Note: the PDK is modified. The flow below ran on ASAP7 with modified .lib files, in which the cells' delays, pin capacitances and power were randomly rescaled. The results are therefore not those of the original ASAP7. The other PDK files (.lef, .gds, wire RC) are unchanged.

[config.mk]
export PLATFORM = asap7
export DESIGN_NAME = store_buffer_ctrl
export DESIGN_NICKNAME = d
export VERILOG_FILES = /design/src/rtl/core_pkg.sv /design/src/rtl/sbuf_match.sv /design/src/rtl/store_buffer_ctrl.sv
export SDC_FILE = /design/constraint.sdc
export NUM_CORES = 1
export LEC_CHECK = 0
export ABC_AREA = 1
export BC_NLDM_LIB_FILES = /design/modified/asap7sc7p5t_AO_RVT_FF_nldm_211120.lib /design/modified/asap7sc7p5t_INVBUF_RVT_FF_nldm_220122.lib /design/modified/asap7sc7p5t_OA_RVT_FF_nldm_211120.lib /design/modified/asap7sc7p5t_SIMPLE_RVT_FF_nldm_211120.lib /design/modified/asap7sc7p5t_SEQ_RVT_FF_nldm_220123.lib
export BUFFER_PORTS_ARGS = -buffer_cell BUFx2_ASAP7_75t_R
export CAP_MARGIN = 40
export CORE_MARGIN = 1
export CORE_UTILIZATION = 38
export CORNER = BC
export CTS_BUF_LIST = BUFx16f_ASAP7_75t_R
export DETAILED_ROUTE_END_ITERATION = 10
export GPL_ROUTABILITY_DRIVEN = 0
export SYNTH_ARGS = -nofsm -noshare
export SYNTH_HDL_FRONTEND = slang
export SYNTH_SLANG_ARGS = --single-unit
export TNS_END_PERCENT = 50
[constraint.sdc]
# times in ps, capacitances in fF
create_clock -name clk -period 290 [get_ports clk]
set_input_delay 14.5 -clock clk [delete_from_list [all_inputs] [get_ports clk]]
set_output_delay 14.5 -clock clk [all_outputs]
set_load 2 [all_outputs]
[src/rtl/core_pkg.sv]
// Shared definitions for the store buffer: sequencer state encoding and word-address slice.
// Word addresses drop the two byte-offset bits; all address matching uses [AW-1:WORD_LSB].
package core_pkg;

    typedef enum logic [1:0] {
        SB_IDLE = 2'd0,
        SB_REQ  = 2'd1,
        SB_WAIT = 2'd2
    } sb_state_e;

    localparam int WORD_LSB = 2;

endpackage

[src/rtl/sbuf_match.sv]
// Parallel word-address comparator across all store-buffer entries.
// Purely combinational; invalid entries never match, byte masks are ignored.
module sbuf_match
    import core_pkg::*;
#(
    parameter int DEPTH = 4,
    parameter int AW    = 32
) (
    input  logic [AW-1:0]    entry_addr_i [DEPTH],
    input  logic [DEPTH-1:0] entry_vld_i,
    input  logic [AW-1:0]    ld_addr_i,
    output logic             conflict_o
);

    logic [DEPTH-1:0] hit;

    always_comb begin
        hit = '0;
        for (int i = 0; i < DEPTH; i++) begin
            hit[i] = entry_vld_i[i] &&
                     (entry_addr_i[i][AW-1:WORD_LSB] == ld_addr_i[AW-1:WORD_LSB]);
        end
    end

    assign conflict_o = |hit;

endmodule

[src/rtl/store_buffer_ctrl.sv]
// In-order store buffer: two-wide enqueue, one outstanding memory store, retire on matching finish.
// First request two edges after enqueue into an empty queue; upstream stalls while free entries < 2.
module store_buffer_ctrl
    import core_pkg::*;
#(
    parameter int DEPTH = 4,
    parameter int AW    = 32,
    parameter int DW    = 32
) (
    input  logic                     clk,
    input  logic                     rst,
    input  logic                     enqA_valid,
    input  logic [AW-1:0]            enqA_addr,
    input  logic [DW-1:0]            enqA_data,
    input  logic [DW/8-1:0]          enqA_mask,
    input  logic                     enqB_valid,
    input  logic [AW-1:0]            enqB_addr,
    input  logic [DW-1:0]            enqB_data,
    input  logic [DW/8-1:0]          enqB_mask,
    output logic                     enq_ready,
    output logic                     mem_req_valid,
    output logic [AW-1:0]            mem_req_addr,
    output logic [DW-1:0]            mem_req_data,
    output logic [DW/8-1:0]          mem_req_mask,
    input  logic                     mem_req_ready,
    input  logic                     store_finish,
    input  logic [AW-1:0]            store_fin_addr,
    input  logic [AW-1:0]            ld_check_addr,
    output logic                     ld_conflict,
    output logic [$clog2(DEPTH):0]   count,
    output logic                     fin_err
);

    localparam int PW = $clog2(DEPTH);
    localparam int CW = PW + 1;

    logic [AW-1:0]    addr_q [DEPTH];
    logic [DW-1:0]    data_q [DEPTH];
    logic [DW/8-1:0]  mask_q [DEPTH];
    logic [DEPTH-1:0] vld_q, vld_d;
    logic [PW-1:0]    wr_ptr_q, wr_ptr_d, rd_ptr_q, rd_ptr_d;
    logic [CW-1:0]    count_q, count_d;
    sb_state_e        state_q, state_d;
    logic             fin_err_q, fin_err_d;

    logic             acc_a, acc_b, head_match, pop;
    logic [CW-1:0]    enq_n;
    logic [PW-1:0]    slot_a, slot_b;

    // Readiness comes from registered occupancy only, so a same-cycle pop never raises it.
    assign enq_ready  = (count_q <= CW'(DEPTH - 2));
    assign acc_a      = enqA_valid && enq_ready;
    assign acc_b      = enqB_valid && enq_ready;
    assign enq_n      = CW'(acc_a) + CW'(acc_b);
    assign slot_a     = wr_ptr_q;
    assign slot_b     = acc_a ? wr_ptr_q + PW'(1) : wr_ptr_q;
    assign head_match = store_finish &&
                        (store_fin_addr[AW-1:WORD_LSB] == addr_q[rd_ptr_q][AW-1:WORD_LSB]);
    assign pop        = (state_q == SB_WAIT) && head_match;

    always_comb begin
        vld_d    = vld_q;
        wr_ptr_d = wr_ptr_q + enq_n[PW-1:0];
        rd_ptr_d = pop ? rd_ptr_q + PW'(1) : rd_ptr_q;
        count_d  = count_q + enq_n - CW'(pop);
        if (pop)   vld_d[rd_ptr_q] = 1'b0;
        if (acc_a) vld_d[slot_a]   = 1'b1;
        if (acc_b) vld_d[slot_b]   = 1'b1;
    end

    always_comb begin
        state_d       = state_q;
        fin_err_d     = fin_err_q;
        mem_req_valid = 1'b0;
        mem_req_addr  = '0;
        mem_req_data  = '0;
        mem_req_mask  = '0;
        case (state_q)
            SB_IDLE: if (count_q != '0) state_d = SB_REQ;
            SB_REQ: begin
                mem_req_valid = 1'b1;
                mem_req_addr  = addr_q[rd_ptr_q];
                mem_req_data  = data_q[rd_ptr_q];
                mem_req_mask  = mask_q[rd_ptr_q];
                if (mem_req_ready) state_d = SB_WAIT;
            end
            SB_WAIT: if (pop) state_d = SB_IDLE;
            default: state_d = SB_IDLE;
        endcase
        if (store_finish && !pop) fin_err_d = 1'b1;
    end

    always_ff @(posedge clk) begin
        if (rst) begin
            vld_q     <= '0;
            wr_ptr_q  <= '0;
            rd_ptr_q  <= '0;
            count_q   <= '0;
            state_q   <= SB_IDLE;
            fin_err_q <= 1'b0;
        end else begin
            vld_q     <= vld_d;
            wr_ptr_q  <= wr_ptr_d;
            rd_ptr_q  <= rd_ptr_d;
            count_q   <= count_d;
            state_q   <= state_d;
            fin_err_q <= fin_err_d;
        end
    end

    // Payload storage needs no reset; the valid vector qualifies every use.
    always_ff @(posedge clk) begin
        if (acc_a) begin
            addr_q[slot_a] <= enqA_addr;
            data_q[slot_a] <= enqA_data;
            mask_q[slot_a] <= enqA_mask;
        end
        if (acc_b) begin
            addr_q[slot_b] <= enqB_addr;
            data_q[slot_b] <= enqB_data;
            mask_q[slot_b] <= enqB_mask;
        end
    end

    sbuf_match #(
        .DEPTH(DEPTH),
        .AW   (AW)
    ) u_match (
        .entry_addr_i(addr_q),
        .entry_vld_i (vld_q),
        .ld_addr_i   (ld_check_addr),
        .conflict_o  (ld_conflict)
    );

    assign count   = count_q;
    assign fin_err = fin_err_q;

endmodule

[asap7_excerpts/config.mk]
# Some lines of asap7/config.mk
# The design's config.mk overrides what is set with ?=.
export DONT_USE_CELLS          = *x1p*_ASAP7* *xp*_ASAP7*
export DONT_USE_CELLS          += SDF* ICG*
export MIN_ROUTING_LAYER       ?= M2
export MIN_CLK_ROUTING_LAYER   ?= M4
export MAX_ROUTING_LAYER       ?= M7
[asap7_excerpts/tech.lef]
# Some lines of asap7/lef/asap7_tech_1x_201209.lef
LAYER M2
  TYPE ROUTING ;
  DIRECTION HORIZONTAL ;
  WIDTH 0.018 ;
  PITCH 0.045 0.036 ;
END M2
LAYER M3
  TYPE ROUTING ;
  DIRECTION VERTICAL ;
  PITCH 0.036 ;
  WIDTH 0.018 ;
END M3
LAYER M4
  TYPE ROUTING ;
  DIRECTION HORIZONTAL ;
  PITCH 0.048 ;
  WIDTH 0.024 ;
END M4
LAYER M5
  TYPE ROUTING ;
  DIRECTION VERTICAL ;
  PITCH 0.048 ;
  WIDTH 0.024 ;
END M5
LAYER M6
  TYPE ROUTING ;
  DIRECTION HORIZONTAL ;
  PITCH 0.064 ;
  WIDTH 0.032 ;
END M6
LAYER M7
  TYPE ROUTING ;
  DIRECTION VERTICAL ;
  PITCH 0.064 ;
  WIDTH 0.032 ;
  TYPE ROUTING ;
  DIRECTION VERTICAL ;
END M7
# Some lines of asap7/lef/asap7sc7p5t_28_R_1x_220121a.lef
SITE asap7sc7p5t
  CLASS CORE ;
  SIZE 0.054 BY 0.270 ;
END asap7sc7p5t
[asap7_excerpts/setRC.tcl]
# Some lines of asap7/setRC.tcl
# Resistance in kohm and capacitance in fF, per um of wire. Final timing uses extracted values instead.
set_layer_rc -layer M2 -resistance 4.62311E-02 -capacitance 1.84542E-01
set_layer_rc -layer M3 -resistance 3.63251E-02 -capacitance 1.53955E-01
set_layer_rc -layer M4 -resistance 2.03083E-02 -capacitance 1.89434E-01
set_layer_rc -layer M5 -resistance 1.93005E-02 -capacitance 1.71593E-01
set_layer_rc -layer M6 -resistance 1.18619E-02 -capacitance 1.76146E-01
set_layer_rc -layer M7 -resistance 1.25311E-02 -capacitance 1.47030E-01
set_wire_rc -signal -resistance 3.23151E-02 -capacitance 1.73323E-01
set_wire_rc -clock -resistance 5.13971E-02 -capacitance 1.44549E-01
[asap7_excerpts/modified/cells.lib]
/* modified .lib (not the original values) */
/* An excerpt, not the whole library; the values are the modified ones that the flow read. It holds,
   for a selection of cell families, the type with the most total area after synthesis (run 1). Some
   cells of the worst setup path after layout (run 1) are included. Delay tables are given for some
   arcs of that path, cut to the rows and columns near its slews and loads. Where several tables fit
   an arc's edges, the slowest sets its delay; tables that set no delay on this path are left out.
   The other tables are samples, cut to their first index points. All files have the units and
   conditions of the first. Everything else is left out. */
/* /design/modified/asap7sc7p5t_AO_RVT_FF_nldm_211120.lib (modified) */
library (asap7sc7p5t_AO_RVT_FF_nldm_211120) {
  delay_model : table_lookup;
  capacitive_load_unit (1,ff);
  leakage_power_unit : "1pW";
  time_unit : "1ps";
  voltage_unit : "1V";
  nom_voltage : 0.77;
  lu_table_template (delay_template_7x7_x1) {
    variable_1 : input_net_transition;
    variable_2 : total_output_net_capacitance;
  }
  power_lut_template (power_template_7x7_x1) {
    variable_1 : input_transition_time;
    variable_2 : total_output_net_capacitance;
  }
  cell (AO21x1_ASAP7_75t_R) {
    area : 0.08748;
    leakage_power () {
      value : 77.9143;
    }
    pin (Y) {
      direction : output;
      function : "(A1 * A2) + (B)";
      timing () {
        related_pin : "A1";
        timing_sense : positive_unate;
        timing_type : combinational;
        cell_rise (delay_template_7x7_x1) {
          index_1 ("5, 10");
          index_2 ("0.72, 1.44");
          values ( \
            "8.85996, 10.4944", \
            "9.49082, 11.128" \
          );
        }
      }
      internal_power () {
        related_pin : "B";
        when : "(!A1 * !A2)";
        rise_power (power_template_7x7_x1) {
          index_1 ("5, 10, 20");
          index_2 ("0.72, 1.44, 2.88");
          values ( \
            "0.176879, 0.185201, 0.192417", \
            "0.168386, 0.175234, 0.182703", \
            "0.163414, 0.16962, 0.177509" \
          );
        }
      }
    }
    pin (A1) {
      direction : input;
      capacitance : 0.471206;
      rise_capacitance : 0.471206;
      fall_capacitance : 0.464814;
    }
    pin (A2) {
      direction : input;
      capacitance : 0.481971;
      rise_capacitance : 0.481971;
      fall_capacitance : 0.481841;
    }
    pin (B) {
      direction : input;
      capacitance : 0.482192;
      rise_capacitance : 0.476382;
      fall_capacitance : 0.482192;
    }
  }
}
/* /design/modified/asap7sc7p5t_INVBUF_RVT_FF_nldm_220122.lib (modified) */
library (asap7sc7p5t_INVBUF_RVT_FF_nldm_211120) {
  lu_table_template (delay_template_7x7_x1) {
    variable_1 : input_net_transition;
    variable_2 : total_output_net_capacitance;
  }
  cell (BUFx2_ASAP7_75t_R) {
    area : 0.0729;
    leakage_power () {
      value : 78.2807;
    }
    pin (Y) {
      direction : output;
      function : "A";
    }
    pin (A) {
      direction : input;
      capacitance : 0.427011;
      rise_capacitance : 0.427011;
      fall_capacitance : 0.426762;
    }
  }
  cell (BUFx6f_ASAP7_75t_R) {
    area : 0.1458;
    pin (Y) {
      direction : output;
      function : "A";
      timing () {
        related_pin : "A";
        timing_sense : positive_unate;
        timing_type : combinational;
        cell_fall (delay_template_7x7_x1) {
          index_1 ("20, 40, 80");
          index_2 ("23.04, 46.08");
          values ( \
            "19.4897, 26.5337", \
            "23.0888, 30.1574", \
            "28.2041, 35.2987" \
          );
        }
      }
    }
    pin (A) {
      direction : input;
      capacitance : 0.986538;
      rise_capacitance : 0.986538;
      fall_capacitance : 0.983919;
    }
  }
  cell (INVx1_ASAP7_75t_R) {
    area : 0.04374;
    leakage_power () {
      value : 26.093;
    }
    pin (Y) {
      direction : output;
      function : "!A";
      timing () {
        related_pin : "A";
        timing_sense : negative_unate;
        timing_type : combinational;
        cell_rise (delay_template_7x7_x1) {
          index_1 ("5, 10");
          index_2 ("0.72, 1.44, 2.88");
          values ( \
            "4.99362, 6.89237, 10.6104", \
            "6.41468, 8.50924, 12.2106" \
          );
        }
      }
    }
    pin (A) {
      direction : input;
      capacitance : 0.64953;
      rise_capacitance : 0.649494;
      fall_capacitance : 0.64953;
    }
  }
}
/* /design/modified/asap7sc7p5t_OA_RVT_FF_nldm_211120.lib (modified) */
library (asap7sc7p5t_OA_RVT_FF_nldm_211120) {
  lu_table_template (delay_template_7x7_x1) {
    variable_1 : input_net_transition;
    variable_2 : total_output_net_capacitance;
  }
  cell (OA21x2_ASAP7_75t_R) {
    area : 0.10206;
    leakage_power () {
      value : 80.5072;
    }
    pin (Y) {
      direction : output;
      function : "(A1 * B) + (A2 * B)";
      timing () {
        related_pin : "A1";
        timing_sense : positive_unate;
        timing_type : combinational;
        cell_rise (delay_template_7x7_x1) {
          index_1 ("5, 10, 20");
          index_2 ("1.44, 2.88");
          values ( \
            "15.7801, 18.3333", \
            "17.2546, 19.8084", \
            "20.0816, 22.6091" \
          );
        }
      }
    }
    pin (A1) {
      direction : input;
      capacitance : 0.581256;
      rise_capacitance : 0.573513;
      fall_capacitance : 0.581256;
    }
    pin (A2) {
      direction : input;
      capacitance : 0.609581;
      rise_capacitance : 0.609581;
      fall_capacitance : 0.609516;
    }
    pin (B) {
      direction : input;
      capacitance : 0.598142;
      rise_capacitance : 0.598142;
      fall_capacitance : 0.591497;
    }
  }
}
/* /design/modified/asap7sc7p5t_SIMPLE_RVT_FF_nldm_211120.lib (modified) */
library (asap7sc7p5t_SIMPLE_RVT_FF_nldm_250407) {
  lu_table_template (delay_template_7x7) {
    variable_1 : input_net_transition;
    variable_2 : total_output_net_capacitance;
  }
  power_lut_template (power_template_7x7) {
    variable_1 : input_transition_time;
    variable_2 : total_output_net_capacitance;
  }
  cell (AND3x1_ASAP7_75t_R) {
    area : 0.08748;
    cell_leakage_power : 76.0891;
    leakage_power () {
      value : 76.0891;
    }
    pin (Y) {
      direction : output;
      function : "(A * B * C)";
      timing () {
        related_pin : "C";
        timing_sense : positive_unate;
        timing_type : combinational;
        cell_rise (delay_template_7x7) {
          index_1 ("5, 10");
          index_2 ("0.72, 1.44");
          values ( \
            "11.3087, 13.028", \
            "11.7506, 13.4668" \
          );
        }
      }
    }
    pin (A) {
      direction : input;
      capacitance : 0.444259;
      rise_capacitance : 0.443647;
      fall_capacitance : 0.444259;
    }
    pin (B) {
      direction : input;
      capacitance : 0.416464;
      rise_capacitance : 0.416464;
      fall_capacitance : 0.408868;
    }
    pin (C) {
      direction : input;
      capacitance : 0.438884;
      rise_capacitance : 0.438884;
      fall_capacitance : 0.430765;
    }
  }
  cell (FAx1_ASAP7_75t_R) {
    area : 0.20412;
    cell_leakage_power : 93.0752;
    leakage_power () {
      value : 93.0752;
    }
    pin (CON) {
      direction : output;
      function : "(!A * !B) + (!A * !CI) + (!B * !CI)";
      timing () {
        related_pin : "B";
        timing_sense : negative_unate;
        timing_type : combinational;
        when : "(!A * CI)";
        cell_rise (delay_template_7x7) {
          index_1 ("5, 10");
          index_2 ("0.72, 1.44");
          values ( \
            "16.9228, 21.2646", \
            "18.4357, 22.8342" \
          );
        }
      }
    }
    pin (SN) {
      direction : output;
      function : "(A * B * !CI) + (A * !B * CI) + (!A * B * CI) + (!A * !B * !CI)";
    }
    pin (A) {
      direction : input;
      capacitance : 1.94112;
      rise_capacitance : 1.94112;
      fall_capacitance : 1.93933;
    }
    pin (B) {
      direction : input;
      capacitance : 2.12988;
      rise_capacitance : 2.12677;
      fall_capacitance : 2.12988;
    }
    pin (CI) {
      direction : input;
      capacitance : 1.56873;
      rise_capacitance : 1.56659;
      fall_capacitance : 1.56873;
    }
  }
  cell (NAND2x1_ASAP7_75t_R) {
    area : 0.08748;
    cell_leakage_power : 60.6089;
    leakage_power () {
      value : 60.6089;
    }
    pin (Y) {
      direction : output;
      function : "(!A) + (!B)";
      timing () {
        related_pin : "A";
        timing_sense : negative_unate;
        timing_type : combinational;
        cell_fall (delay_template_7x7) {
          index_1 ("10, 20, 40");
          index_2 ("2.88, 5.76, 11.52");
          values ( \
            "7.03458, 10.7138, 18.0235", \
            "8.15648, 11.9784, 19.3124", \
            "9.75385, 14.1167, 21.8224" \
          );
        }
      }
      internal_power () {
        related_pin : "B";
        rise_power (power_template_7x7) {
          index_1 ("5, 10");
          index_2 ("0.72, 1.44, 2.88");
          values ( \
            "0.240863, 0.263341, 0.283908", \
            "0.219681, 0.239183, 0.261867" \
          );
        }
      }
    }
    pin (A) {
      direction : input;
      capacitance : 0.949502;
      rise_capacitance : 0.949502;
      fall_capacitance : 0.919873;
    }
    pin (B) {
      direction : input;
      capacitance : 0.950884;
      rise_capacitance : 0.949467;
      fall_capacitance : 0.950884;
    }
  }
  cell (NOR2x1_ASAP7_75t_R) {
    area : 0.08748;
    cell_leakage_power : 59.6348;
    leakage_power () {
      value : 59.6348;
    }
    pin (Y) {
      direction : output;
      function : "(!A * !B)";
    }
    pin (A) {
      direction : input;
      capacitance : 0.838869;
      rise_capacitance : 0.810618;
      fall_capacitance : 0.838869;
    }
    pin (B) {
      direction : input;
      capacitance : 0.850226;
      rise_capacitance : 0.850226;
      fall_capacitance : 0.848717;
    }
  }
  cell (NOR2x2_ASAP7_75t_R) {
    area : 0.1458;
    pin (Y) {
      direction : output;
      function : "(!A * !B)";
      timing () {
        related_pin : "A";
        timing_sense : negative_unate;
        timing_type : combinational;
        cell_fall (delay_template_7x7) {
          index_1 ("5, 10, 20");
          index_2 ("1.44, 2.88, 5.76");
          values ( \
            "7.76456, 9.77996, 13.658", \
            "9.46026, 11.4962, 15.3968", \
            "12.0015, 14.5824, 18.9144" \
          );
        }
      }
    }
    pin (A) {
      direction : input;
      capacitance : 1.6234;
      rise_capacitance : 1.56986;
      fall_capacitance : 1.6234;
    }
    pin (B) {
      direction : input;
      capacitance : 1.71447;
      rise_capacitance : 1.71447;
      fall_capacitance : 1.71122;
    }
  }
  cell (OR3x1_ASAP7_75t_R) {
    area : 0.08748;
    cell_leakage_power : 57.5173;
    leakage_power () {
      value : 57.5173;
    }
    pin (Y) {
      direction : output;
      function : "(A) + (B) + (C)";
      timing () {
        related_pin : "A";
        timing_sense : positive_unate;
        timing_type : combinational;
        cell_rise (delay_template_7x7) {
          index_1 ("5, 10, 20");
          index_2 ("0.72, 1.44, 2.88");
          values ( \
            "9.3864, 11.3421, 15.0079", \
            "10.7087, 12.6669, 16.3396", \
            "12.5148, 14.5012, 18.2242" \
          );
        }
      }
    }
    pin (A) {
      direction : input;
      capacitance : 0.45105;
      rise_capacitance : 0.45105;
      fall_capacitance : 0.450202;
    }
    pin (B) {
      direction : input;
      capacitance : 0.423099;
      rise_capacitance : 0.415007;
      fall_capacitance : 0.423099;
    }
    pin (C) {
      direction : input;
      capacitance : 0.445925;
      rise_capacitance : 0.436882;
      fall_capacitance : 0.445925;
    }
  }
  cell (XNOR2x2_ASAP7_75t_R) {
    area : 0.16038;
    pin (Y) {
      direction : output;
      function : "(A * B) + (!A * !B)";
      timing () {
        related_pin : "B";
        timing_sense : negative_unate;
        timing_type : combinational;
        when : "!A";
        cell_fall (delay_template_7x7) {
          index_1 ("20, 40");
          index_2 ("1.44, 2.88");
          values ( \
            "29.884, 32.6822", \
            "32.7384, 35.5108" \
          );
        }
      }
    }
    pin (A) {
      direction : input;
      capacitance : 0.887437;
      rise_capacitance : 0.882181;
      fall_capacitance : 0.887437;
    }
    pin (B) {
      direction : input;
      capacitance : 0.831759;
      rise_capacitance : 0.831759;
      fall_capacitance : 0.752938;
    }
  }
  cell (XOR2x2_ASAP7_75t_R) {
    area : 0.16038;
    cell_leakage_power : 138.794;
    leakage_power () {
      value : 138.794;
    }
    pin (Y) {
      direction : output;
      function : "(A * !B) + (!A * B)";
    }
    pin (A) {
      direction : input;
      capacitance : 0.816577;
      rise_capacitance : 0.75335;
      fall_capacitance : 0.816577;
    }
    pin (B) {
      direction : input;
      capacitance : 0.887027;
      rise_capacitance : 0.887027;
      fall_capacitance : 0.881664;
    }
  }
}
/* /design/modified/asap7sc7p5t_SEQ_RVT_FF_nldm_220123.lib (modified) */
library (asap7sc7p5t_SEQ_RVT_FF_nldm_220123) {
  lu_table_template (delay_template_7x7) {
    variable_1 : input_net_transition;
    variable_2 : total_output_net_capacitance;
  }
  power_lut_template (passive_power_template_7x1) {
    variable_1 : input_transition_time;
  }
  cell (DFFHQNx1_ASAP7_75t_R) {
    area : 0.2916;
    leakage_power () {
      value : 117.544;
    }
    pin (QN) {
      direction : output;
      function : "IQN";
      timing () {
        related_pin : "CLK";
        timing_sense : non_unate;
        timing_type : rising_edge;
        cell_fall (delay_template_7x7) {
          index_1 ("5, 10");
          index_2 ("2.88, 5.76, 11.52");
          values ( \
            "31.5898, 38.3234, 49.5544", \
            "32.7522, 39.485, 50.7048" \
          );
        }
      }
    }
    pin (CLK) {
      direction : input;
      capacitance : 0.52201;
      rise_capacitance : 0.517449;
      fall_capacitance : 0.52201;
      internal_power () {
        when : "(!D * !QN)";
        fall_power (passive_power_template_7x1) {
          index_1 ("5, 10");
          values ( \
            "0.788333, 0.78197" \
          );
        }
      }
    }
    pin (D) {
      direction : input;
      capacitance : 0.62135;
      rise_capacitance : 0.62135;
      fall_capacitance : 0.619256;
    }
    ff (IQN,IQNN) {
      clocked_on : "CLK";
      next_state : "!D";
    }
  }
}
(results with the modified .lib)
### The excerpt's cells in the synthesized netlist (run 1)

Instances and area:

| library cell | number | area of all instances (sq um) |
|---|---|---|
| DFFHQNx1 | 288 | 83.981 |
| AO21x1 | 425 | 37.179 |
| NAND2x1 | 383 | 33.505 |
| INVx1 | 359 | 15.703 |
| BUFx2 | 152 | 11.081 |
| XOR2x2 | 36 | 5.774 |
| AND3x1 | 58 | 5.074 |
| NOR2x1 | 55 | 4.811 |
| BUFx6f | 22 | 3.208 |
| XNOR2x2 | 4 | 0.642 |
| OA21x2 | 6 | 0.612 |
| NOR2x2 | 2 | 0.292 |
| FAx1 | 1 | 0.204 |
| OR3x1 | 2 | 0.175 |
| types not in the excerpt (25) | 598 | 72.958 |
| all cells | 2,391 | 275.198 |

### Slew, load and delay along the final worst setup path (run 1)

Extracted parasitics: loads include the wires, and delays are computed at the effective capacitance, not at the whole load.

| launch | value |
|---|---|
| path kind | reg-to-reg |
| clock arrival at the launching flip-flop | 43.4 ps |

Arcs:

| library cell | pins | transitions | wire delay to the input (ps) | slew at the input (ps) | fanout | load (fF) | cell delay (ps) | output arrival (ps) |
|---|---|---|---|---|---|---|---|---|
| DFFHQNx1 | CLK->QN | rise->fall | 0.0 | 9.8 | 2 | 3.61 | 34.3 | 77.7 |
| BUFx6f | A->Y | fall->fall | 0.3 | 22.2 | 32 | 38.22 | 17.6 | 95.6 |
| NAND2x1 | A->Y | fall->rise | 21.0 | 69.4 | 1 | 1.00 | 14.1 | 130.7 |
| NAND2x1 | A->Y | rise->fall | 0.1 | 14.6 | 1 | 3.19 | 7.5 | 138.2 |
| NAND2x1 | B->Y | fall->rise | 1.3 | 12.5 | 2 | 2.32 | 8.2 | 147.7 |
| NAND2x1 | B->Y | rise->fall | 0.2 | 18.5 | 2 | 1.53 | 6.2 | 154.0 |
| NAND2x1 | B->Y | fall->rise | 0.1 | 8.1 | 1 | 1.01 | 5.0 | 159.2 |
| NAND2x1 | B->Y | rise->fall | 0.1 | 7.0 | 3 | 2.88 | 6.1 | 165.4 |
| NAND2x1 | A->Y | fall->rise | 0.6 | 10.6 | 1 | 1.39 | 7.2 | 173.2 |
| NOR2x1 | A->Y | rise->fall | 0.2 | 8.8 | 1 | 1.07 | 10.0 | 183.4 |
| NAND2x1 | A->Y | fall->rise | 0.1 | 11.2 | 1 | 1.63 | 7.7 | 191.2 |
| NOR2x2 | A->Y | rise->fall | 0.1 | 9.7 | 2 | 3.58 | 12.2 | 203.5 |
| NAND2x2 | A->Y | fall->rise | 0.5 | 15.5 | 6 | 8.25 | 12.3 | 216.3 |
| NAND2x1 | B->Y | rise->fall | 0.8 | 20.4 | 2 | 2.42 | 7.9 | 225.0 |
| NAND2x1 | B->Y | fall->rise | 0.2 | 10.7 | 2 | 2.08 | 7.4 | 232.7 |
| NAND2x1 | B->Y | rise->fall | 0.2 | 11.3 | 1 | 2.17 | 6.2 | 239.0 |
| FAx1 | B->CON | fall->rise | 0.1 | 9.3 | 1 | 0.91 | 19.4 | 258.5 |
| XNOR2x2 | B->Y | rise->fall | 0.1 | 31.9 | 2 | 1.96 | 32.5 | 291.1 |
| NAND3x1 | C->Y | fall->rise | 0.1 | 11.0 | 1 | 0.54 | 7.8 | 299.0 |
| AND3x1 | C->Y | rise->rise | 0.0 | 8.7 | 1 | 0.74 | 11.7 | 310.7 |

| end of the path | value |
|---|---|
| data arrival time | 310.7 ps |
| required time | 324.6 ps |
| slack | 13.8 ps |

(results with the modified .lib)
==> metrics.txt, run 1 <==
Static Leak=181 nW; IO Count=roughly 280; DP HPWL=~6600 µm; top sig layer=M7; YS warnings=1; final hold viol count=0; I/O Buffers=276; Die X=approximately 29 µm; Rows=a little under 100; Antenna diodes=0; min cycle time layout=276 ps; vias in the first global route=approximately 23000; Die H=28.9 µm; fin cells=~3200; Critical Path Sink Type=flip-flop; DR WL/cell=about 3 µm; Clk Latency, worst-skew pair=45 ps; Final ANT Viol Nets=0; first drt pass iteration count=4; Root Buffer=BUFx16f; Worst Slack Setup Final=between 10 and 15 ps; fin crit share=0.952; CTS Buf Count=22; Crit Path Max Fanout=32; setup TNS=0 ps; Synth Instances=between 2000 and 2500; Worst Hold Class=in -> reg; drt drc=0; Tot GR Track Use=0.135; # nets final=3175; Inst Count DP=roughly 2800; Clock Skew=between 5 and 6 ps; Synth Area per Inst=between 0.1 and 0.15 µm²; Seq cells post-synth=288; Slew Viols, Final=0; Setup violations, final=0; via count=25700; Area growth syn-to-layout=20.6%; Max VDD drop=around 0.010 V; CTS tree=built; Worst-path clk slew=between 10 and 15 ps; Main synth FF type=DFFHQNx1; first-pass GRT wire length=between 10000 and 15000 µm; total global routing overflow=0; M2 Routed Length=about 3200 µm; Post-Syn Area=roughly 280 µm²; crit-path cells=BUFx6f -> NAND2x1 -> NAND2x1 -> NAND2x1 -> NAND2x1 -> NAND2x1 -> NAND2x1 -> NAND2x1 -> NOR2x1 -> NAND2x1 -> NOR2x2 -> NAND2x2 -> NAND2x1 -> NAND2x1 -> NAND2x1 -> FAx1 -> XNOR2x2 -> NAND3x1 -> AND3x1; Worst slew margin=0.498; post-CTS setup buffers=0; core area=717 µm²; clk sink count=288; max-cap violations=0; RSZ-0062 raised after global routing=no; required time of the critical path=approximately 320 ps; crit path DAT=311 ps; CP max-delay cell=DFFHQNx1; Die Area=roughly 840 µm²; # resized after CTS=0; Initial Utilization=0.384; M4 WL=1150 µm; biggest cell delay along the critical path=34 ps; Post-Syn Nets=2598; Routed WL=9670 µm; M3 routed WL=~4800 µm; CP Launch Type=flip-flop; async set or reset register ratio after synthesis=0; status=finished clean; worst setup path category=reg -> reg; share of cells above drive strength 1=0.299; worst-margin pin slew=between 150 and 200 ps; Synth cell types=39; fmax=around 3600 MHz; sequential area share after synthesis=0.305; filler instances=approximately 3800; vias per cell=between 7 and 8; Power Density=30500 mW/mm²; Place WS=approximately 22 ps; clk buf depth=3; # H-tree levels=1; initial drt markers=between 400 and 500; most used cell, CP=NAND2x1; largest net degree at the start of global routing=102
==> critical path: cells and delay by family, from the launching register on <==
family	cells	cell delay (ps)
XOR/XNOR	1	33
adder cells (fa/ha/maj)	1	19
buffers and inverters	1	18
flip-flops	1	34
AND/OR/NAND/NOR	16	137
==> metrics by stage <==
stage	total power, mW	area [µm²]	hold slack, ps	utilization
6_report	10.1	332	0.940	0.463
5_1_grt	10.4	332	0.0276	0.463
4_1_cts	10.1	331	0.00237	0.462
3_5_place_dp	8.18	292	25.2	0.406
3_3_place_gp	8.15	292	25.1	0.406
2_1_floorplan	7.47	275	15.4	-
==> routing by layer <==
layer,up-vias,global-route usage
M3,2166,0.286
M4,319,0.0334
M2,13800,0.292
M6,2,0
M1,9389,-
M7,-,0.00127
M5,9,0.0403
==> what timing repair did <==
action,CTS,global route
setup endpoints to repair,0,0
hold buffers,412,7
hold endpoints to repair,286,8
==> path summary, 6_finish.rpt <==
path / startpoint / end / slack, ps / cells past startpoint
max reg2reg: rd_ptr_q[0] / count[2] / 14 / 19
min: enqB_addr[9] / addr_q[9] / 0.9 / 4
max: rd_ptr_q[0] / count[2] / 14 / 19
min reg2reg: state_q[1] / state_q[0] / 28 / 1
==> placed cells by master, fill, tap and decap left out, drive strengths merged, types with 2 or more instances in the layout <==
| cell type | synthesis | routed |
|---|---|---|
| AOI21 | 113 | 113 |
| OA21 | 6 | 6 |
| OR3 | 2 | 2 |
| NAND2 | 386 | 386 |
| XNOR2 | 4 | 4 |
| BUF | 190 | 770 |
| AOI221 | 6 | 6 |
| AO221 | 5 | 5 |
| NOR2 | 57 | 57 |
| INV | 366 | 375 |
| DFFHQN | 288 | 288 |
| AOI22 | 97 | 97 |
| AO32 | 201 | 201 |
| AO22 | 15 | 15 |
| AND3 | 58 | 58 |
| AND5 | 10 | 10 |
| AND2 | 49 | 49 |
| AO21 | 425 | 425 |
| AND4 | 31 | 31 |
| OA22 | 3 | 3 |
| XOR2 | 37 | 37 |
| NAND3 | 30 | 30 |
| AOI211 | 4 | 4 |
| OAI21 | 3 | 3 |
==> sequential cells by signal (all words and copies together), names as in the netlist, named ones only <==
register and cells:
data_q 128, fin_err 1, mask_q 16, state_q 2, vld_q 4, rd_ptr_q 2, addr_q 128, count 3
slot_a 2
==> power by group <==
part | total [mW] | switching (mW) | internal [mW]
Combinational | 5.03 | 2.32 | 2.71
Sequential | 3.55 | 0.445 | 3.11
Clock | 1.53 | 0.622 | 0.913
Total | 10.1 | 3.38 | 6.73
==> kinds of logic after synthesis <==
| kind of cell | after synthesis | share of synthesized area |
|---|---|---|
| flops | 288 | 0.305 |
| buf+inv | 556 | 0.117 |
| xor+xnor | 41 | 0.0239 |
| fa+ha+maj | 1 | 0.000742 |
| compound gates | 880 | 0.342 |
| simple gates | 625 | 0.211 |
==> synthesized netlist by cell type (5+ instances only) <==
| master | instances | area, µm² |
|---|---|---|
| BUFx6f | 22 | 3.21 |
| BUFx3 | 10 | 0.875 |
| AND5x1 | 10 | 1.17 |
| AO32x1 | 201 | 23.4 |
| INVx1 | 359 | 15.7 |
| AO21x1 | 425 | 37.2 |
| AND4x1 | 31 | 3.16 |
| NAND3x1 | 30 | 4.81 |
| XOR2x2 | 36 | 5.77 |
| BUFx2 | 152 | 11.1 |
| INVx2 | 6 | 0.350 |
| NOR2x1 | 55 | 4.81 |
| OA21x2 | 6 | 0.612 |
| AOI21x1 | 113 | 13.2 |
| AO221x1 | 5 | 0.729 |
| DFFHQNx1 | 288 | 84.0 |
| AND3x1 | 58 | 5.07 |
| AOI22x1 | 97 | 14.1 |
| BUFx4f | 5 | 0.583 |
| AO22x1 | 15 | 1.97 |
| NAND2x1 | 383 | 33.5 |
| AND2x2 | 48 | 4.20 |
| AOI221x1 | 6 | 1.22 |
==> cell type report <==
| type | instances | area, µm² | area share |
|---|---|---|---|
| multi-input cells | 1547 | 159 | 0.479 |
| flip-flops and latches | 288 | 84.0 | 0.253 |
| repair buffers | 743 | 55.6 | 0.168 |
| inverters | 366 | 16.1 | 0.0486 |
| clock buffers | 27 | 8.66 | 0.0261 |
| well taps | 248 | 7.23 | 0.0218 |
| clock inverters | 10 | 1.17 | 0.00351 |
(Power assumes the default switching activity.)
==> run 2, diff against run 1 <==
--- a/config.mk
+++ b/config.mk
@@ -10,11 +10,12 @@
 export BUFFER_PORTS_ARGS = -buffer_cell BUFx2_ASAP7_75t_R
 export CAP_MARGIN = 40
 export CORE_MARGIN = 1
-export CORE_UTILIZATION = 38
+export CORE_UTILIZATION = 54
 export CORNER = BC
 export CTS_BUF_LIST = BUFx16f_ASAP7_75t_R
 export DETAILED_ROUTE_END_ITERATION = 10
 export GPL_ROUTABILITY_DRIVEN = 0
+export PLACE_DENSITY = 0.8
 export SYNTH_ARGS = -nofsm -noshare
 export SYNTH_HDL_FRONTEND = slang
 export SYNTH_SLANG_ARGS = --single-unit
==> constraint.sdc (replaced) <==
# times in ps, capacitances in fF
create_clock -name clk -period 240 [get_ports clk]
set_input_delay 12 -clock clk [delete_from_list [all_inputs] [get_ports clk]]
set_output_delay 12 -clock clk [all_outputs]
set_load 2 [all_outputs]
(results with the modified .lib)
==> metrics.txt, run 2 (synthesis results as in run 1) <==
critical path's top delay family=simple AND/OR/NAND/NOR gates (unchanged); # H-tree levels=1 (unchanged); max-cap violations=0 (unchanged); final hold viol count=2 (was 0); initial drt markers=753 (was 456); crit path DAT=274 ps (was 311 ps); Routed WL=9280 µm (was 9670 µm); biggest regs=addr_q x128, data_q x128, mask_q x16 (unchanged); commonest non-fill, non-tap cell in the layout=BUFx2 (unchanged); Finished Core Util=0.668 (was 0.463); Die Area=604 µm² (was 836 µm²); Reg-to-Reg Start=rd_ptr_q[0] (unchanged); drt drc=0 (unchanged); WP buf/inv=4 (was 1); first-pass GRT wire length=13500 µm (was 13900 µm); Stages on worst setup path=20 (was 19); CTS Buf Count=21 (was 22); filler instances=2493 (was 3823); Root Buffer=BUFx16f (unchanged); Die H=24.6 µm (was 28.9 µm); Worst-path clk slew=19 ps (was 11 ps); CP max-delay cell=XNOR2x2 (was DFFHQNx1); CTS tree=built (unchanged); clk buf depth=3 (unchanged); area occupied by multi-input gates=160 µm² (was 159 µm²); Reg2Reg Depth=20 (was 19); biggest cell delay along the critical path=32 ps (was 34 ps); Critical Path Sink Type=flip-flop (unchanged); CP Launch Type=flip-flop (unchanged); r2r setup slk=-2 ps (was 14 ps); CP Launch Point=rd_ptr_q[0] (unchanged); setup TNS=-1.62 ps (was 0 ps); IO Count=281 (unchanged); # nets final=3247 (was 3175); Area growth syn-to-layout=22.4% (was 20.6%); Power Density=36500 mW/mm² (was 30500 mW/mm²); most used cell, CP=NAND2x1 (unchanged); DP HPWL=6240 µm (was 6650 µm); Final ANT Viol Nets=0 (unchanged); Clk Latency, worst-skew pair=46 ps (was 45 ps); most frequent cells in the layout=BUFx2, AO21x1, NAND2x1, INVx1, DFFHQNx1 (unchanged); Worst Hold Class=in -> reg (unchanged); fin crit share=1.01 (was 0.952); total global routing overflow=0 (unchanged); Die X=24.6 µm (was 28.9 µm); Register Area=84.0 µm² (unchanged); crit-path cells=BUFx6f -> INVx6 -> BUFx12f -> NAND2x2 -> NAND2x1 -> NAND2x1 -> AOI21x1 -> AOI21x1 -> NAND2x1 -> NOR2x1 -> NAND2x1 -> NOR2x2 -> BUFx6f -> NAND3x2 -> NAND2x2 -> NAND2x1 -> FAx1 -> XNOR2x2 -> NAND3x1 -> AND3x1 (was BUFx6f -> NAND2x1 -> NAND2x1 -> NAND2x1 -> NAND2x1 -> NAND2x1 -> NAND2x1 -> NAND2x1 -> NOR2x1 -> NAND2x1 -> NOR2x2 -> NAND2x2 -> NAND2x1 -> NAND2x1 -> NAND2x1 -> FAx1 -> XNOR2x2 -> NAND3x1 -> AND3x1); first drt pass iteration count=7 (was 4); Tot GR Track Use=0.177 (was 0.135); Slew Viols, Final=0 (unchanged); Max VDD drop=0.0137 V (was 0.0104 V); Rows=83 (was 99); Antenna diodes=0 (unchanged); worst-margin pin slew=150 ps (was 161 ps); min cycle time layout=242 ps (was 276 ps); Clock Skew=7.35 ps (was 5.56 ps); hold depth=4 (unchanged); RSZ-0062 raised after global routing=yes (was no); share of cells above drive strength 1=0.319 (was 0.299); status=finished with violations (was finished clean); I/O Buffers=276 (unchanged); RR Endpoint=count[2] (unchanged); Initial Utilization=0.545 (was 0.384); DR WL/cell=2.88 µm (was 3.00 µm); largest net degree at the start of global routing=73 (was 102); worst setup path category=reg -> reg (unchanged); vias in the first global route=24600 (was 23400); fmax=4140 MHz (was 3620 MHz); overall power=12.3 mW (was 10.1 mW); vias per cell=8.31 (was 7.95); failing checks=hold timing, setup timing; required time of the critical path=273 ps (was 325 ps); Setup violations, final=1 (was 0); Place WS=0.981 ps (was 21.6 ps); core area=505 µm² (was 717 µm²); Worst slew margin=0.530 (was 0.498); clk sink count=288 (unchanged); Static Leak=188 nW (was 181 nW); hold slack=-1.64 ps (was 0.940 ps); CP endpoint=count[2] (unchanged); Crit Path Max Fanout=7 (was 32); via count=26800 (was 25700); Worst Slack Setup Final=-1.62 ps (was 13.8 ps)
run 2: layout make-up:
type                    instances  area share
repair buffers                815       0.187
clock buffers                  23      0.0219
multi-input cells            1547       0.475
repair inverters                1    0.000346
clock inverters                13     0.00450
flip-flops and latches        288       0.249
inverters                     366      0.0482
well taps                     166      0.0144
run 2: per-stage QoR:
stage / hold slack, ps / cell area [µm²] / instances
5_1_grt: 0.397 / 337 / 3219
2_1_floorplan: 12.9 / 275 / 2391
3_5_place_dp: 24.3 / 294 / 2739
3_3_place_gp: 24.0 / 294 / 2739
4_1_cts: 0.0402 / 334 / 3206
6_report: -1.64 / 337 / 3219
run 2: how the worst min path moves through the flow:
| stage | from | to |
|---|---|---|
| after floorplan | enqB_data[0] | data_q[1][0] |
| after global placement | mem_req_ready | state_q[1] |
| after detailed placement | mem_req_ready | state_q[1] |
| after CTS | enqB_addr[1] | addr_q[1] |
| after global routing | enqB_data[0] | data_q[2][0] |
| final | enqB_addr[26] | addr_q[58] |
run 2: what timing repair did:
item,in CTS,in global routing
endpoints found under the hold margin,286,1
hold buffers,431,1
setup endpoints to repair,0,1
resized for setup,0,35
setup buffers,0,8
run 2: power breakdown:
group / switching, mW / leakage [nW] / total (mW) / internal [mW]
registers: 0.543 / 34.9 / 4.30 / 3.76
logic: 2.89 / 145 / 6.35 / 3.47
clock network: 0.710 / 7.25 / 1.65 / 0.941
total: 4.14 / 188 / 12.3 / 8.16
run 2: per-layer routing:
metal  wire length [µm]  track usage
M2                 2500        0.350
M3                 4540        0.375
M4                 1550       0.0564
M5                  665       0.0771
M6                   18            0
M7                    9      0.00156
run 2: worst min-delay path: cells and delay by family:
kind	cells	cell delay (ps)
buf+inv	2	19
compound gates	2	22
==> run 3, diff against run 2 <==
--- a/config.mk
+++ b/config.mk
@@ -7,15 +7,16 @@
 export LEC_CHECK = 0
 export ABC_AREA = 1
 export BC_NLDM_LIB_FILES = /design/modified/asap7sc7p5t_AO_RVT_FF_nldm_211120.lib /design/modified/asap7sc7p5t_INVBUF_RVT_FF_nldm_220122.lib /design/modified/asap7sc7p5t_OA_RVT_FF_nldm_211120.lib /design/modified/asap7sc7p5t_SIMPLE_RVT_FF_nldm_211120.lib /design/modified/asap7sc7p5t_SEQ_RVT_FF_nldm_220123.lib
-export BUFFER_PORTS_ARGS = -buffer_cell BUFx2_ASAP7_75t_R
 export CAP_MARGIN = 40
 export CORE_MARGIN = 1
-export CORE_UTILIZATION = 54
+export CORE_UTILIZATION = 58
 export CORNER = BC
 export CTS_BUF_LIST = BUFx16f_ASAP7_75t_R
 export DETAILED_ROUTE_END_ITERATION = 10
+export DONT_BUFFER_PORTS = 1
 export GPL_ROUTABILITY_DRIVEN = 0
-export PLACE_DENSITY = 0.8
+export PLACE_DENSITY = 0.79
+export REMOVE_ABC_BUFFERS = 1
 export SYNTH_ARGS = -nofsm -noshare
 export SYNTH_HDL_FRONTEND = slang
 export SYNTH_SLANG_ARGS = --single-unit
(results with the modified .lib)
==> metrics.txt, run 3 (synthesis results as in run 1) <==
status=finished with violations (unchanged); failing checks=hold timing, setup timing (unchanged); RR Endpoint=count[2] (unchanged); clk buf depth=3 (unchanged); IO Count=281 (unchanged); share of cells above drive strength 1=0.326 (was 0.319); Place WS=-7.08 ps (was 0.981 ps); I/O Buffers=0 (was 276); critical path's top delay family=simple AND/OR/NAND/NOR gates (unchanged); WP buf/inv=3 (was 4); hold slack=-0.141 ps (was -1.64 ps); Reg2Reg Depth=20 (unchanged); Rows=80 (was 83); post-CTS setup buffers=0 (unchanged); setup TNS=-8.47 ps (was -1.62 ps); Initial Utilization=0.587 (was 0.545); hold path endpoint=addr_q[6] (was addr_q[58]); DP HPWL=5960 µm (was 6240 µm); required time of the critical path=275 ps (was 273 ps); worst setup path category=reg -> reg (unchanged); hold depth=4 (unchanged); # H-tree levels=1 (unchanged); Root Buffer=BUFx16f (unchanged); CP max-delay cell=DFFHQNx1 (was XNOR2x2); Die Area=566 µm² (was 604 µm²); Tot GR Track Use=0.185 (was 0.177); Setup violations, final=1 (unchanged); Finished Core Util=0.723 (was 0.668); Worst Hold Class=in -> reg (unchanged); Final ANT Viol Nets=0 (unchanged); Die X=23.8 µm (was 24.6 µm); RSZ-0062 raised after global routing=yes (unchanged); Worst Slack Setup Final=-8.47 ps (was -1.62 ps); Inst Count DP=2483 (was 2739); # nets final=3297 (was 3247); biggest cell delay along the critical path=35 ps (was 32 ps); Die H=23.8 µm (was 24.6 µm); crit path DAT=283 ps (was 274 ps); Antenna diodes=0 (unchanged); Clock Skew=6.56 ps (was 7.35 ps); clk sink count=288 (unchanged); core area=469 µm² (was 505 µm²); Worst-path clk slew=10 ps (was 19 ps); max-cap violations=0 (unchanged); first-pass GRT wire length=13100 µm (was 13500 µm); commonest non-fill, non-tap cell in the layout=BUFx2 (unchanged); Area growth syn-to-layout=23.1% (was 22.4%); most frequent cells in the layout=BUFx2, AO21x1, NAND2x1, INVx1, DFFHQNx1 (unchanged); CTS Buf Count=20 (was 21); Reg-to-Reg Start=rd_ptr_q[0] (unchanged); Routed WL=9480 µm (was 9280 µm); final hold viol count=1 (was 2); via count=27200 (was 26800); largest net degree at the start of global routing=79 (was 73); Critical Path Sink Type=flip-flop (unchanged); most used cell, CP=NAND2x1 (unchanged); fmax=4020 MHz (was 4140 MHz); hold path start=enqA_addr[6] (was enqB_addr[26]); Max VDD drop=0.0223 V (was 0.0137 V); vias in the first global route=23600 (was 24600); crit-path cells=BUFx6f -> BUFx12f -> NAND2x1 -> NAND2x1 -> NAND2x1 -> NAND2x1 -> NAND2x1 -> NAND2x1 -> NAND2x1 -> NOR2x1 -> NAND2x1 -> NOR2x2 -> BUFx6f -> NAND3x1 -> NAND2x1 -> NAND2x1 -> FAx1 -> XNOR2x2 -> NAND3x1 -> AND3x1 (was BUFx6f -> INVx6 -> BUFx12f -> NAND2x2 -> NAND2x1 -> NAND2x1 -> AOI21x1 -> AOI21x1 -> NAND2x1 -> NOR2x1 -> NAND2x1 -> NOR2x2 -> BUFx6f -> NAND3x2 -> NAND2x2 -> NAND2x1 -> FAx1 -> XNOR2x2 -> NAND3x1 -> AND3x1); CP Launch Type=flip-flop (unchanged); biggest regs=addr_q x128, data_q x128, mask_q x16 (unchanged); r2r setup slk=-8 ps (was -2 ps); Static Leak=191 nW (was 188 nW); drt drc=0 (unchanged); Worst slew margin=0.402 (was 0.530); fin cells=3264 (was 3219); CTS tree=built (unchanged); Crit Path Max Fanout=11 (was 7); fin crit share=1.04 (was 1.01); min cycle time layout=248 ps (was 242 ps); worst-margin pin slew=191 ps (was 150 ps); total global routing overflow=0 (unchanged); Slew Viols, Final=0 (unchanged); first drt pass iteration count=5 (was 7); Power Density=37600 mW/mm² (was 36500 mW/mm²); vias per cell=8.33 (was 8.31); initial drt markers=679 (was 753); Clk Latency, worst-skew pair=44 ps (was 46 ps); DR WL/cell=2.90 µm (was 2.88 µm)
-- run 3: cell count changes in the layout (fill, tap and decap cells not counted), moves of 3 or more --
cell,delta
BUFx12f,-3
BUFx2,+37
BUFx3,+13
BUFx6f,+5
NAND2x1,+8
NAND2x2,-8
-- run 3: cell type report --
type	count	area, µm²
inverter	366	16.2
fill	2162	130
sequential	288	84.0
clock inverter	13	0.758
multi-input combinational	1547	159
timing repair buffer	867	66.8
clock buffer	23	7.38
tap	160	4.67
-- run 3: timing repair --
action | in CTS | in global routing
endpoints found under the hold margin | 288 | 156
hold buffers | 505 | 240
pin swaps | 2 | 5
resized for setup | 3 | 6
endpoints found under the setup margin | 1 | 21
-- run 3: per-layer routing --
layer / wire length (µm) / GRT usage
M7: 0 / 0
M6: 3 / 0
M5: 550 / 0.0694
M4: 1800 / 0.0779
M3: 4570 / 0.380
M2: 2550 / 0.376
-- run 3: how the worst max path moves through the flow --
stage	start	to	slack (ps)	cells after the start
3_3_place_gp	rd_ptr_q[0]	count[2]	-4	19
2_1_floorplan	rd_ptr_q[0]	count[2]	-190	18
6_report	rd_ptr_q[0]	count[2]	-8	20
3_5_place_dp	rd_ptr_q[0]	count[2]	-7	19
4_1_cts	rd_ptr_q[0]	count[2]	-3	20
5_1_grt	rd_ptr_q[0]	count[2]	-13	20
-- run 3: tightest hold or removal path: stages --
cell	delay (ps)
BUFx2	8
BUFx2	11
AO32x1	9
AO21x1	9
-- run 3: power by group --
| group | internal, mW | leakage [nW] | switching, mW |
|---|---|---|---|
| Sequential | 3.75 | 34.9 | 0.532 |
| Clock | 0.931 | 7.09 | 0.694 |
| Combinational | 3.86 | 149 | 2.96 |
| Total | 8.54 | 191 | 4.19 |
-- run 3: through the flow --
| stage | cell area (µm²) | power (mW) |
|---|---|---|
| 2_1_floorplan | 259 | 8.82 |
| 3_5_place_dp | 276 | 9.73 |
| 3_3_place_gp | 276 | 9.67 |
| 6_report | 339 | 12.7 |
| 5_1_grt | 339 | 13.0 |
| 4_1_cts | 321 | 12.2 |
